## config.mk

```make
export PLATFORM = asap7
export DESIGN_NAME = fft_ctrl
export DESIGN_NICKNAME = d
export VERILOG_FILES = /design/src/rtl/fft_ctrl_pkg.sv /design/src/rtl/fft_addr_gen.sv /design/src/rtl/fft_ctrl.sv
export SDC_FILE = /design/constraint.sdc
export NUM_CORES = 1
export LEC_CHECK = 0
export ABC_AREA = 0
export BUFFER_PORTS_ARGS = -buffer_cell BUFx4_ASAP7_75t_R
export CAP_MARGIN = 20
export CORE_AREA = 2.5 2.5 14 14.2
export CORNER = WC
export CTS_CLUSTER_DIAMETER = 40
export DETAILED_ROUTE_END_ITERATION = 12
export DIE_AREA = 0 0 16.5 16.7
export PLACE_DENSITY = 0.82
export RECOVER_POWER = 50
export SYNTH_ARGS = -nofsm -noshare
export SYNTH_HDL_FRONTEND = slang
export SYNTH_SLANG_ARGS = --single-unit
```

## constraint.sdc

```tcl
# times in ps, capacitances in fF
create_clock -name clk -period 790 [get_ports clk]
set_clock_uncertainty 10 [all_clocks]
set_input_delay 158 -clock clk [delete_from_list [all_inputs] [get_ports clk]]
set_output_delay 158 -clock clk [all_outputs]
set_load 1 [all_outputs]
```

## src/rtl/fft_ctrl_pkg.sv

```systemverilog
// ---------------------------------------------------------------------------
// fft_ctrl_pkg
// Shared constants and types for the radix-2 DIT FFT sequencer.
//   LOGN_DEF   : default log2 of the transform length (N = 32)
//   N_HALF_DEF : default butterflies per round (N/2)
//   OP_LAT_DEF : default butterfly pipeline latency in cycles
//   state_t    : sequencer state encoding
// ---------------------------------------------------------------------------
package fft_ctrl_pkg;

  localparam int LOGN_DEF   = 5;
  localparam int N_HALF_DEF = 1 << (LOGN_DEF - 1);
  localparam int OP_LAT_DEF = 4;

  typedef enum logic [1:0] {
    ST_IDLE  = 2'd0,
    ST_ISSUE = 2'd1,
    ST_DRAIN = 2'd2,
    ST_DONE  = 2'd3
  } state_t;

endpackage

```

## src/rtl/fft_addr_gen.sv

```systemverilog
// ---------------------------------------------------------------------------
// fft_addr_gen
// Combinational butterfly address map for an in-place radix-2 DIT FFT.
// Ports:
//   i_rnd    in  RW      round number, 0..LOGN-1
//   i_iter   in  LOGN-1  butterfly index k within the round
//   o_addra  out LOGN    operand a address: grp*2*half + idx
//   o_addrb  out LOGN    operand b address: addra + half
//   o_tw_idx out LOGN-1  twiddle index: idx << (LOGN-1-rnd)
// ---------------------------------------------------------------------------
module fft_addr_gen
  import fft_ctrl_pkg::*;
#(
  parameter int LOGN = LOGN_DEF,
  parameter int RW   = (LOGN > 1) ? $clog2(LOGN) : 1
) (
  input  logic [RW-1:0]   i_rnd,
  input  logic [LOGN-2:0] i_iter,
  output logic [LOGN-1:0] o_addra,
  output logic [LOGN-1:0] o_addrb,
  output logic [LOGN-2:0] o_tw_idx
);

  logic [LOGN-1:0] w_half;
  logic [LOGN-1:0] w_iter;
  logic [LOGN-1:0] w_idx;
  logic [LOGN-1:0] w_grp;

  always_comb begin
    w_half   = LOGN'(1) << i_rnd;
    w_iter   = {1'b0, i_iter};
    w_idx    = w_iter & (w_half - LOGN'(1));
    w_grp    = w_iter >> i_rnd;
    // Group base is grp*2*half; idx < half so OR equals addition here.
    o_addra  = (w_grp << (int'(i_rnd) + 1)) | w_idx;
    // b < N always, so the LOGN-bit sum never wraps.
    o_addrb  = o_addra + w_half;
    // idx < 2^rnd, so the shifted value always fits in LOGN-1 bits.
    o_tw_idx = w_idx[LOGN-2:0] << (LOGN - 1 - int'(i_rnd));
  end

endmodule

```

## src/rtl/fft_ctrl.sv

```systemverilog
// ---------------------------------------------------------------------------
// fft_ctrl
// Sequencer for an in-place radix-2 DIT FFT over a dual-port BRAM and one
// pipelined butterfly. Issues one butterfly per cycle for N/2 cycles per
// round, drains the butterfly pipeline for 1+OP_LAT cycles, and repeats for
// LOGN rounds. Write-back addresses are the read addresses delayed by
// 1+OP_LAT cycles.
// Optional build macro: FFT_CTRL_INV_EN adds inv (in) / tw_conj (out) for
// inverse transforms via twiddle conjugation.
// Ports:
//   clk, rst       clock, synchronous active-high reset
//   sig            start pulse (ignored unless idle)
//   inv            [FFT_CTRL_INV_EN] inverse request, sampled with sig
//   busy, done     transform in progress / one-cycle completion pulse
//   rnd,iter,cycle status counters (CW bits)
//   rd_en, addra, addrb, tw_idx   butterfly read issue
//   wr_en, waddra, waddrb         butterfly write-back
//   tw_conj        [FFT_CTRL_INV_EN] latched inv for the whole transform
// ---------------------------------------------------------------------------
module fft_ctrl
  import fft_ctrl_pkg::*;
#(
  parameter int LOGN   = LOGN_DEF,
  parameter int OP_LAT = OP_LAT_DEF,
  parameter int CW     = 17
) (
  input  logic            clk,
  input  logic            rst,
  input  logic            sig,
`ifdef FFT_CTRL_INV_EN
  input  logic            inv,
  output logic            tw_conj,
`endif
  output logic            busy,
  output logic            done,
  output logic [CW-1:0]   rnd,
  output logic [CW-1:0]   iter,
  output logic [CW-1:0]   cycle,
  output logic            rd_en,
  output logic [LOGN-1:0] addra,
  output logic [LOGN-1:0] addrb,
  output logic [LOGN-2:0] tw_idx,
  output logic            wr_en,
  output logic [LOGN-1:0] waddra,
  output logic [LOGN-1:0] waddrb
);

  localparam int N_HALF = 1 << (LOGN - 1);
  localparam int RW     = (LOGN > 1) ? $clog2(LOGN) : 1;
  localparam int PD     = 1 + OP_LAT;
  localparam int DW     = (PD > 2) ? $clog2(PD) : 1;

  state_t          r_state;
  state_t          w_state_nxt;
  logic [CW-1:0]   r_rnd;
  logic [CW-1:0]   r_iter;
  logic [CW-1:0]   r_cycle;
  logic [DW-1:0]   r_drain;
  logic            w_last_iter;
  logic            w_last_rnd;
  logic            w_drain_end;
  logic [LOGN-1:0] w_addra;
  logic [LOGN-1:0] w_addrb;
  logic [LOGN-2:0] w_tw_idx;

  logic            r_pv [PD];
  logic [LOGN-1:0] r_pa [PD];
  logic [LOGN-1:0] r_pb [PD];

  assign w_last_iter = (r_iter == CW'(N_HALF - 1));
  assign w_last_rnd  = (r_rnd == CW'(LOGN - 1));
  assign w_drain_end = (r_drain == DW'(OP_LAT));

  // NOTE: state register uses non-blocking assignment so every flop samples
  // pre-edge values; blocking here would create order-dependent races.
  always_ff @(posedge clk) begin
    if (rst) r_state <= ST_IDLE;
    else     r_state <= w_state_nxt;
  end

  // NOTE: the default assignment up front guarantees every path drives
  // w_state_nxt, so no latch is inferred.
  always_comb begin
    w_state_nxt = r_state;
    case (r_state)
      ST_IDLE:  if (sig) w_state_nxt = ST_ISSUE;
      ST_ISSUE: if (w_last_iter) w_state_nxt = ST_DRAIN;
      ST_DRAIN: if (w_drain_end) w_state_nxt = w_last_rnd ? ST_DONE : ST_ISSUE;
      ST_DONE:  w_state_nxt = ST_IDLE;
      default:  w_state_nxt = ST_IDLE;
    endcase
  end

  always_ff @(posedge clk) begin
    if (rst) begin
      r_rnd   <= '0;
      r_iter  <= '0;
      r_cycle <= '0;
      r_drain <= '0;
    end else begin
      if (busy && r_cycle != '1) r_cycle <= r_cycle + CW'(1);
      case (r_state)
        ST_IDLE: if (sig) begin
          r_rnd   <= '0;
          r_iter  <= '0;
          r_cycle <= '0;
          r_drain <= '0;
        end
        ST_ISSUE: begin
          if (w_last_iter) r_drain <= '0;
          else             r_iter  <= r_iter + CW'(1);
        end
        ST_DRAIN: begin
          r_drain <= r_drain + DW'(1);
          if (w_drain_end && !w_last_rnd) begin
            r_rnd  <= r_rnd + CW'(1);
            r_iter <= '0;
          end
        end
        default: ;
      endcase
    end
  end

`ifdef FFT_CTRL_INV_EN
  logic r_tw_conj;
  always_ff @(posedge clk) begin
    if (rst)                         r_tw_conj <= 1'b0;
    else if (r_state == ST_IDLE && sig) r_tw_conj <= inv;
  end
  assign tw_conj = r_tw_conj;
`endif

  fft_addr_gen #(.LOGN(LOGN), .RW(RW)) u_addr_gen (
    .i_rnd    (r_rnd[RW-1:0]),
    .i_iter   (r_iter[LOGN-2:0]),
    .o_addra  (w_addra),
    .o_addrb  (w_addrb),
    .o_tw_idx (w_tw_idx)
  );

  // Addresses are forced to 0 outside ISSUE so idle outputs read as 0 and
  // invalid pipe entries carry zero addresses.
  assign rd_en  = (r_state == ST_ISSUE);
  assign addra  = rd_en ? w_addra  : '0;
  assign addrb  = rd_en ? w_addrb  : '0;
  assign tw_idx = rd_en ? w_tw_idx : '0;

  // NOTE: this delay line is a handful of flops, not a RAM, so resetting
  // every entry is cheap and keeps write addresses at 0 after reset.
  always_ff @(posedge clk) begin
    if (rst) begin
      for (int i = 0; i < PD; i++) begin
        r_pv[i] <= 1'b0;
        r_pa[i] <= '0;
        r_pb[i] <= '0;
      end
    end else begin
      r_pv[0] <= rd_en;
      r_pa[0] <= addra;
      r_pb[0] <= addrb;
      for (int i = 1; i < PD; i++) begin
        r_pv[i] <= r_pv[i-1];
        r_pa[i] <= r_pa[i-1];
        r_pb[i] <= r_pb[i-1];
      end
    end
  end

  assign wr_en  = r_pv[PD-1];
  assign waddra = r_pa[PD-1];
  assign waddrb = r_pb[PD-1];

  assign busy  = (r_state == ST_ISSUE) || (r_state == ST_DRAIN);
  assign done  = (r_state == ST_DONE);
  assign rnd   = r_rnd;
  assign iter  = r_iter;
  assign cycle = r_cycle;

endmodule

```

==> results of run 1 <==
through the flow:
step | setup WS, ps | std cells | util [%] | cell area, um2 | hold WS (ps)
CTS | 28.37 | 715 | 66.58 | 86.43 | 53.11
finish | 21.04 | 715 | 66.55 | 86.40 | 52.52
floorplan | 245.5 | 582 | - | 76.76 | 61.70
detailed placement | 147.7 | 699 | 64.32 | 83.50 | 62.08
global placement | 163.0 | 699 | 64.32 | 83.50 | 61.70
global route | 3.407 | 715 | 66.55 | 86.40 | 54.54
flip-flops by register name (all words and copies together), names as in the netlist:
register and cells:
r_pa 25, r_pb 25, cycle 17, iter 17, rnd 17, r_pv 5, r_drain 3, r_state 2
routing by layer:
metal  vias up  track usage, %  share of wire, %
M1        2021               -                 -
M2        2545           11.72                34
M3         234           12.83                53
M4          58           2.662                10
M5           0           1.510               2.6
M6           0               0                 0
M7           -               0                 0
path summary, 6_finish.rpt:
path                           startpoint                    end  slack (ps)  depth (start not counted)
hold reg to reg     r_pa[0][4]$_SDFF_PP0_  r_pa[0][9]$_SDFF_PP0_          53                          1
hold / removal      r_pa[0][4]$_SDFF_PP0_  r_pa[0][9]$_SDFF_PP0_          53                          1
setup reg to reg  r_state[0]$_SDFFE_PP0P_  iter[15]$_SDFFE_PP0P_         180                          5
setup / recovery  r_state[0]$_SDFFE_PP0P_              tw_idx[3]          21                          5
power breakdown:
part	internal [mW]	total [mW]	switching, mW
combinational	0.0131	0.0366	0.0226
sequential	0.134	0.139	0.00449
clock	0.0248	0.0781	0.0533
total	0.172	0.254	0.0804
placed cells by master (no fill, tap or decap), drive strengths merged, types with 2 or more instances in the layout:
master,synthesis,routed
OAI21,12,12
OR2,11,11
AND5,5,5
NOR2,72,72
AND3,35,35
OAI22,2,2
BUF,52,94
AOI21,11,11
OR4,22,22
CKINVDC,0,5
AO21,17,17
INV,77,79
XNOR2,8,8
NOR3,7,7
AOI211,2,2
AO221,2,2
DFFHQN,111,111
AND4,10,10
OA31,2,2
AO31,20,20
OA211,6,6
OR3,33,33
OA21,11,11
NAND2,15,15
OR5,9,9
AND2,25,25
AO32,2,2
cell type report:
cell class / count / area share, %
Multi-Input combinational cell: 342 / 42.52
Inverter: 77 / 3.915
Sequential cell: 111 / 37.46
Clock inverter: 7 / 2.329
Tap cell: 84 / 2.835
Timing Repair Buffer: 85 / 9.872
Clock buffer: 9 / 1.063
worst max-delay path: stages (launching register included):
cell and delay (ps):
DFFHQNx1 137, INVx2 77, NAND2x1 86, INVx1 72
OA211x2 82, BUFx4 42
cells by family after synthesis:
family / after synthesis / synth area share (%)
AO/OA/AOI/OAI: 89 / 16.33
XOR/XNOR: 8 / 1.690
buffers and inverters: 129 / 9.972
flip-flops: 111 / 42.17
AND/OR/NAND/NOR: 245 / 29.84
==> key figures, run 1 <==
STA
  – Max Freq: between 1 and 1.5 GHz
  – Tightest Pin Transition: 254.9 ps
  – Max Slew Vio Count: 0
  – Final Hold Viols: 0
  – Sum Neg Setup Slack: 0 ps
  – Tcrit/Tclk final: 97.34%
  – Relative slew margins: between 20 and 25%
  – Tmin final: between 700 and 800 ps
  – Final setup viols: 0
  – RSZ-0062 raised after global routing: no

Status
  – Status: completed

CTS
  – Clock Tree Root: BUFx4
  – Post-CTS sizing: 0
  – CTS Buffer Depth: 2
  – Total clock sinks: between 100 and 150
  – Cts hold-fix bufs: 0
  – Total setup buffers inserted after CTS: 0
  – Worst-path clk slew: approximately 58 ps
  – H-tree depth: 3
  – Num CTS Buffers: 9
  – Clock latency on the worst-skew pair: about 100 ps
  – CTS tree: built

Critical path
  – Critical Path AT: ~600 ps
  – Required @ worst endpoint: between 600 and 700 ps
  – Crit Path Class: reg -> out
  – CP Capture Type: output pin
  – Crit path launch type: flip-flop
  – Critical Path Fanout Max: 18

Global route
  – Global-route wire length before repair: about 2200 um
  – Global Route Usage Sum: between 5 and 6%
  – GRT Residual Overflow: 0
  – Vias in the first global route: between 4k and 5k
  – Pin count of the biggest net entering global routing: 33

Logic synthesis
  – Post-synth top area share: a little over two fifths
  – Post-Syn Area: between 70 and 80 um2
  – Asr flop ratio synth: 0%
  – Syn Area/Cell: 0.1319 um2
  – Top cells by area, synth: DFFHQNx1 42%, NOR2x1 8.2%, AO31x2 6.1%
  – Top-count cell post-synth: DFFHQNx1
  – Seq/Total Area, Yosys: 42.17%
  – Top cell type by total area after synthesis: DFFHQNx1
  – Netlist cell types: 34
  – Cells after synthesis: 582
  – Synth Warn #: 4
  – Ys flop type: DFFHQNx1
  – Synthesized flop and latch total: 111
  – Leading cell types by count after synthesis: 111 x DFFHQNx1, 76 x INVx1, 72 x NOR2x1, 43 x BUFx2, 34 x AND3x1
  – Syn Nets: roughly 590

Job
  – Max capacitance violation total: 0

Drt
  – Via count: about 5k
  – Residual DRC: 0
  – M3 wire length: roughly 720 um
  – Routed Antenna Nets: 0
  – Vias per cell: slightly below 7
  – Final wirelength: approximately 1400 um
  – Initial DRC Count: ~200
  – WL M4: 137 um
  – Pre-antenna DRT Iters: 3
  – M2 Wirelength: between 400 and 500 um
  – DR WL/cell: roughly 1.9 um

Floorplanning
  – Die Height: 16.70 um
  – Core ar.: approximately 130 um2
  – Die ar.: between 200 and 300 um2
  – Floorplan row count: 42
  – Starting Density: just under 60%
  – Die Wd: 16.50 um
  – I/O pins: between 80 and 90

Pwr
  – Total Power: about 0.25 mW
  – Leak: between 1000 and 1500 nW
  – Maximum VDD drop: around 1.5 mV
  – Power density over cell area: slightly below 3000 nW/um2

Final layout
  – Fill cells: 669
  – Ant. Diodes: 0
  – Reg area: between 30 and 40 um2
  – Area occupied by multi-input gates: ~37 um2
  – Final net count: between 600 and 700
  – Fraction of layout cells with a size suffix above 1: roughly 30%
  – Area growth from synthesis to layout: 12.55%

Worst hold path
  – Worst hold path class: reg -> reg

Place
  – # port buffers: 81
  – Final HPWL DP: roughly 1000 um
  – Gp weighted congestion: approximately 0.54
Power figures use the tool's default switching activity.
==> run 2: changes to the inputs <==
--- a/config.mk
+++ b/config.mk
@@ -13,6 +13,7 @@
 export CTS_CLUSTER_DIAMETER = 40
 export DETAILED_ROUTE_END_ITERATION = 12
 export DIE_AREA = 0 0 16.5 16.7
+export GPL_TIMING_DRIVEN = 0
 export PLACE_DENSITY = 0.82
 export RECOVER_POWER = 50
 export SYNTH_ARGS = -nofsm -noshare
==> run 2 against run 1 <==
Combinational power is 23% higher. Clock power is 0.8% lower. Routed wire length is 9.6% higher. Sequential cell count stayed put. Via count is 7.6% higher. Count of clock-buffer cells in the layout stayed put. Final area is 4.8% higher. Largest power group unchanged. Power is 1.9% higher. Setup slack better by 22 ps.
==> key figures, run 2 (same netlist as run 1, synthesis figures left out) <==
Critical path
  – Required @ worst endpoint: 622 ps (about the same)
  – Crit Path Class: reg -> out
  – CP Capture Type: output pin
  – Critical Path Fanout Max: 10 (-8)
  – Crit path launch type: flip-flop
  – Critical Path AT: 579 ps (-22 ps)

Floorplanning
  – Die Wd: 16.50 um (unchanged)
  – Core ar.: 129.8 um2 (unchanged)
  – I/O pins: 82 (unchanged)
  – Die Height: 16.70 um (unchanged)
  – Floorplan row count: 42 (unchanged)
  – Starting Density: 59.13% (unchanged)
  – Die ar.: 275.6 um2 (unchanged)

Place
  – Final HPWL DP: 1173 um (+13%)
  – # port buffers: 81 (unchanged)
  – Gp weighted congestion: 0.5546 (+2.4%)

Final layout
  – Final net count: 677 (+7.6%)
  – Area growth from synthesis to layout: 17.95%
  – Regs by FF count: r_pa: 25 flops, r_pb: 25 flops
  – Ant. Diodes: 0 (unchanged)
  – Layout Utilization: 69.74% (+3.2 points)
  – Most frequent cells in the layout: 111 x DFFHQNx1, 90 x BUFx4, 76 x INVx1
  – Fraction of layout cells with a size suffix above 1: 34.46% (+5.0 points)
  – Most common library cell in the layout ignoring fill and taps: DFFHQNx1

STA
  – Tmin final: 746.7 ps (-22.26 ps)
  – Max Freq: 1.339 GHz (+3.0%)
  – Final Hold Viols: 0 (unchanged)
  – Sum Neg Setup Slack: 0 ps (unchanged)
  – Final setup viols: 0 (unchanged)
  – Tightest Pin Transition: 140.7 ps (-114.2 ps)
  – Max Slew Vio Count: 0 (unchanged)
  – RSZ-0062 raised after global routing: no
  – Tcrit/Tclk final: 94.52% (-2.8 points)
  – Relative slew margins: 56.04% (+36 points)

Global route
  – Global-route wire length before repair: 2353 um (+8.5%)
  – Global Route Usage Sum: 6.501% (+0.55 points)
  – Vias in the first global route: 4895 (+7.0%)
  – GRT Residual Overflow: 0 (unchanged)
  – Pin count of the biggest net entering global routing: 24 (-27%)

CTS
  – Cts hold-fix bufs: 0 (unchanged)
  – Total setup buffers inserted after CTS: 0 (unchanged)
  – Clock Tree Root: BUFx4
  – CTS Buffer Depth: 2 (unchanged)
  – Post-CTS sizing: 0 (unchanged)
  – Clock latency on the worst-skew pair: 103 ps (about the same)
  – Total clock sinks: 111 (unchanged)
  – Num CTS Buffers: 9 (unchanged)
  – CTS tree: built
  – H-tree depth: 3 (unchanged)
  – Worst-path clk slew: 56 ps (-2 ps)

Pwr
  – Total internal power: 0.1751 mW (+1.8%)
  – Switching pwr: 0.08190 mW (+1.9%)
  – Gate power share: 17.4% (+2.9 points)
  – Leak: 1320 nW (+7.9%)
  – Switching Fraction: 31.70% (about the same)
  – Reg power frac: 52.6% (-2.1 points)
  – Power share of the clock group: 30.0% (-0.8 points)
  – Maximum VDD drop: 1.563 mV (+6.4%)
  – Power density over cell area: 2853 nW/um2 (-2.8%)

Job
  – Max capacitance violation total: 0 (unchanged)

Drt
  – Final wirelength: 1488 um (+9.6%)
  – Residual DRC: 0 (unchanged)
  – Via count: 5228 (+7.6%)
  – WL M4: 162 um (+18%)
  – Initial DRC Count: 100 (-51%)
  – M3 wire length: 783 um (+8.4%)
  – Pre-antenna DRT Iters: 3 (unchanged)
  – Routed Antenna Nets: 0 (unchanged)
  – DR WL/cell: 1.950 um (+2.7%)
  – Vias per cell: 6.852 (+0.85%)
  – M2 Wirelength: 503 um (+8.6%)

Status
  – Status: completed

Worst hold path
  – Worst hold path class: reg -> reg
-- run 2: layout make-up --
class                      count  area (um2)
clock buffer                   9      0.9185
buffer                        52       4.257
timing repair buffer          81       8.267
multi-input combinational    342       36.74
sequential                   111       32.37
tap                           84       2.449
fill                         644       39.28
clock inverter                 7       2.158
inverter                      77       3.383
-- run 2: layer usage --
| metal | vias up | global-route usage [%] | part of all wire [%] |
|---|---|---|---|
| M1 | 2118 | - | - |
| M2 | 2768 | 12.69 | 34 |
| M3 | 284 | 14.33 | 53 |
| M4 | 58 | 2.864 | 11 |
| M5 | 0 | 1.409 | 2.6 |
| M6 | 0 | 0 | 0 |
| M7 | - | 0 | 0 |
-- run 2: path summary, 6_finish.rpt --
check,from,end,slack [ps],cells after the start
max reg2reg,r_state[0]$_SDFFE_PP0P_,iter[13]$_SDFFE_PP0P_,253,7
min,r_pb[0][18]$_SDFF_PP0_,r_pb[0][23]$_SDFF_PP0_,54,1
min reg2reg,r_pb[0][18]$_SDFF_PP0_,r_pb[0][23]$_SDFF_PP0_,54,1
max,r_state[1]$_SDFFE_PP0P_,tw_idx[3],43,6
-- run 2: metrics by stage --
stage,setup WS (ps),area [um2],power [mW],instances,hold WS [ps]
floorplan,245.5,76.76,0.1764,582,61.70
global placement,164.3,87.48,0.1862,747,61.69
detailed placement,164.0,87.48,0.1865,747,62.06
CTS,43.74,90.56,0.2589,763,54.36
global route,19.39,90.54,0.2655,763,55.41
finish,43.30,90.54,0.2583,763,53.77
-- run 2: critical path, cell delays in order, from the launching register on --
cell,delay (ps)
DFFHQNx1,118
BUFx2,66
NAND2x1,68
INVx1,73
OA211x2,82
BUFx2,31
BUFx4,38
-- run 2: power groups by stage --
stage | logic, mW | clock network [mW] | registers, mW
6_report | 0.0450 | 0.0775 | 0.136
5_1_grt | 0.0470 | 0.0824 | 0.136
4_1_cts | 0.0450 | 0.0780 | 0.136
3_5_place_dp | 0.0449 | 0 | 0.142
3_3_place_gp | 0.0446 | 0 | 0.142
2_1_floorplan | 0.0349 | 0 | 0.141
==> run 3: changes to the inputs <==
--- a/config.mk
+++ b/config.mk
@@ -5,14 +5,14 @@
 export SDC_FILE = /design/constraint.sdc
 export NUM_CORES = 1
 export LEC_CHECK = 0
-export ABC_AREA = 0
+export ABC_AREA = 1
 export BUFFER_PORTS_ARGS = -buffer_cell BUFx4_ASAP7_75t_R
 export CAP_MARGIN = 20
-export CORE_AREA = 2.5 2.5 14 14.2
+export CORE_AREA = 2.5 2.5 14.5 14.7
 export CORNER = WC
 export CTS_CLUSTER_DIAMETER = 40
 export DETAILED_ROUTE_END_ITERATION = 12
-export DIE_AREA = 0 0 16.5 16.7
+export DIE_AREA = 0 0 17 17.2
 export GPL_TIMING_DRIVEN = 0
 export PLACE_DENSITY = 0.82
 export RECOVER_POWER = 50
==> run 3 against run 2 <==
Sequential share of layout area fell by 2.2 points. Cell count increased by 14%. Critical endpoint is now addra[1]. First-iteration DRC count is 24% lower. Final area is 6.4% higher. Maximum frequency rose by 1.6%. Via count increased by 7.8%. Largest cell class unchanged. Non-clock buffer count decreased by 19.
==> key figures, run 3 <==
Critical path
  – R2r setup slk: 203 ps (-49 ps)
  – CP startpoint: rnd[0]$_SDFFE_PP0P_
  – Critical Path AT: 567 ps (-12 ps)
  – Reg2Reg Depth: 10 (+3)
  – Crit path launch type: flip-flop
  – Required @ worst endpoint: 622 ps (about the same)
  – Crit Path Class: reg -> out
  – Worst setup path endpoint: addra[1]
  – FF-to-FF End: iter[1]$_SDFFE_PP0P_
  – CP Capture Type: output pin
  – Critical Path Fanout Max: 9 (-1)
  – Critical R2R Launch: r_state[1]$_SDFFE_PP0P_

Floorplanning
  – Starting Density: 59.29% (+0.16 points)
  – Die Height: 17.20 um (+3.0%)
  – Die Wd: 17 um (+3.0%)
  – Floorplan row count: 44 (+4.8%)
  – Core ar.: 141.8 um2 (+9.2%)
  – I/O pins: 82 (unchanged)
  – Die ar.: 292.4 um2 (+6.1%)

Logic synthesis
  – Syn Area/Cell: 0.1231 um2 (-6.7%)
  – Syn Nets: 686 (+17%)
  – Top cell type by total area after synthesis: DFFHQNx1
  – Top cells by area, synth: DFFHQNx1 39%, NOR2x1 12%, NAND2x1 8.5%
  – Synth Warn #: 4 (unchanged)
  – Seq/Total Area, Yosys: 38.51% (-3.7 points)
  – Top-count cell post-synth: NOR2x1
  – Netlist cell types: 30 (-12%)
  – Post-synth top area share: 38.51% (-3.7 points)
  – Asr flop ratio synth: 0% (unchanged)
  – Ys flop type: DFFHQNx1
  – Post-Syn Area: 84.05 um2 (+9.5%)
  – Leading cell types by count after synthesis: 116 x NOR2x1, 111 x DFFHQNx1, 87 x INVx1, 82 x NAND2x1, 55 x AOI21x1
  – Synthesized flop and latch total: 111 (unchanged)
  – Cells after synthesis: 683 (+17%)

CTS
  – CTS tree: built
  – CTS Buffer Depth: 2 (unchanged)
  – Post-CTS sizing: 0 (unchanged)
  – Num CTS Buffers: 9 (unchanged)
  – Clock latency on the worst-skew pair: 101 ps (-2 ps)
  – Total setup buffers inserted after CTS: 0 (unchanged)
  – Cts hold-fix bufs: 0 (unchanged)
  – H-tree depth: 3 (unchanged)
  – Worst-path clk slew: 52 ps (-4 ps)
  – Clock Tree Root: BUFx4
  – Total clock sinks: 111 (unchanged)

STA
  – Tcrit/Tclk final: 93.01% (-1.5 points)
  – Final Hold Viols: 0 (unchanged)
  – Tightest Pin Transition: 142.0 ps (+1.302 ps)
  – Relative slew margins: 55.63% (-0.41 points)
  – Final setup viols: 0 (unchanged)
  – Sum Neg Setup Slack: 0 ps (unchanged)
  – Max Freq: 1.361 GHz (+1.6%)
  – Worst Setup Slack, final: 55.22 ps (+11.92 ps)
  – RSZ-0062 raised after global routing: no
  – Tmin final: 734.8 ps (-11.92 ps)
  – Final hold slack: 56.29 ps (+2.520 ps)
  – Max Slew Vio Count: 0 (unchanged)

Final layout
  – Fraction of layout cells with a size suffix above 1: 24.78% (-9.7 points)
  – Regs by FF count: r_pa: 25 flops, r_pb: 25 flops
  – Most frequent cells in the layout: 118 x NOR2x1, 111 x DFFHQNx1, 91 x INVx1
  – Post-route cell area: 96.36 um2 (+6.4%)
  – Final net count: 777 (+15%)
  – Layout Utilization: 67.97% (-1.8 points)
  – Most common library cell in the layout ignoring fill and taps: NOR2x1
  – Area growth from synthesis to layout: 14.64%
  – Layout Cells excl Fill: 867 (+14%)
  – Ant. Diodes: 0 (unchanged)

Pwr
  – Leak: 1336 nW (+1.2%)
  – Reg power frac: 43.4% (-9.2 points)
  – Total Power: 0.3320 mW (+29%)
  – Power share of the clock group: 20.3% (-9.7 points)
  – Maximum VDD drop: 1.240 mV (-21%)
  – Switching Fraction: 39.75% (+8.0 points)
  – Power density over cell area: 3445 nW/um2 (+21%)
  – Gate power share: 36.2% (+19 points)
  – Switching pwr: 0.1320 mW (+61%)
  – Total internal power: 0.1987 mW (+13%)

Global route
  – Vias in the first global route: 5362 (+9.5%)
  – Global Route Usage Sum: 6.769% (+0.27 points)
  – Global-route wire length before repair: 2591 um (+10%)
  – GRT Residual Overflow: 0 (unchanged)
  – Pin count of the biggest net entering global routing: 20 (-17%)

Drt
  – Routed Antenna Nets: 0 (unchanged)
  – DR WL/cell: 1.851 um (-5.1%)
  – Vias per cell: 6.502 (-5.1%)
  – Initial DRC Count: 76 (-24%)
  – Final wirelength: 1605 um (+7.9%)
  – Residual DRC: 0 (unchanged)
  – Via count: 5637 (+7.8%)
  – Pre-antenna DRT Iters: 4 (+1)

Job
  – Max capacitance violation total: 0 (unchanged)

Place
  – Place WS: 197.7 ps (+33.69 ps)
  – # port buffers: 80 (-1.2%)
  – Area post-placement: 94.78 um2 (+8.4%)
  – Placed cell count: 851 (+14%)
  – Final HPWL DP: 1297 um (+11%)
  – Gp weighted congestion: 0.5895 (+6.3%)

Worst hold path
  – Worst hold path class: reg -> reg

Status
  – Status: completed
-- run 3: kinds of logic after synthesis --
| kind of cell | count (synthesis) | synth area share [%] |
|---|---|---|
| buf+inv | 131 | 8.534 |
| flops | 111 | 38.51 |
| xor+xnor | 2 | 0.3816 |
| simple gates | 301 | 33.88 |
| compound gates | 138 | 18.70 |
-- run 3: layout make-up --
class	instances	area, um2
fillers	744	45.42
multi-input cells	441	44.28
flip-flops and latches	111	32.37
repair buffers	80	8.165
inverters	97	4.359
plain buffers	34	2.566
well taps	88	2.566
clock inverters	6	1.064
clock buffers	10	0.9914
-- run 3: worst min path at each step --
stage                           startpoint                      to  cells after the start
CTS                  r_pb[0][1]$_SDFF_PP0_   r_pb[0][6]$_SDFF_PP0_                      1
global placement     r_pa[0][9]$_SDFF_PP0_  r_pa[0][14]$_SDFF_PP0_                      1
global route         r_pb[0][1]$_SDFF_PP0_   r_pb[0][6]$_SDFF_PP0_                      1
detailed placement  r_pb[0][15]$_SDFF_PP0_  r_pb[0][20]$_SDFF_PP0_                      1
floorplan            r_pa[0][5]$_SDFF_PP0_  r_pa[0][10]$_SDFF_PP0_                      1
finish               r_pb[0][1]$_SDFF_PP0_   r_pb[0][6]$_SDFF_PP0_                      1
-- run 3: critical path: stages, from the launching register on --
cell	delay, ps
DFFHQNx1	82
BUFx2	55
INVx2	46
NOR2x1	43
NAND2x1	27
AOI21x1	29
NAND2x1	37
AOI21x1	24
OAI21x1	43
INVx1	27
BUFx4	45
-- run 3: power by group through the flow --
stage	sequential (mW)	clock, mW	combinational [mW]
2_1_floorplan	0.150	0	0.101
3_3_place_gp	0.151	0	0.123
3_5_place_dp	0.151	0	0.124
4_1_cts	0.145	0.0685	0.125
5_1_grt	0.145	0.0726	0.126
6_report	0.144	0.0675	0.120
-- run 3: metal layers --
metal	part of all wire, %	routed length (um)	GRT usage [%]	vias to the layer above
M1	-	-	-	2319
M2	37	587	14.22	2955
M3	49	786	13.64	293
M4	11	181	3.218	70
M5	3.1	49	1.787	0
M6	0	0	0	0
M7	0	0	0	-
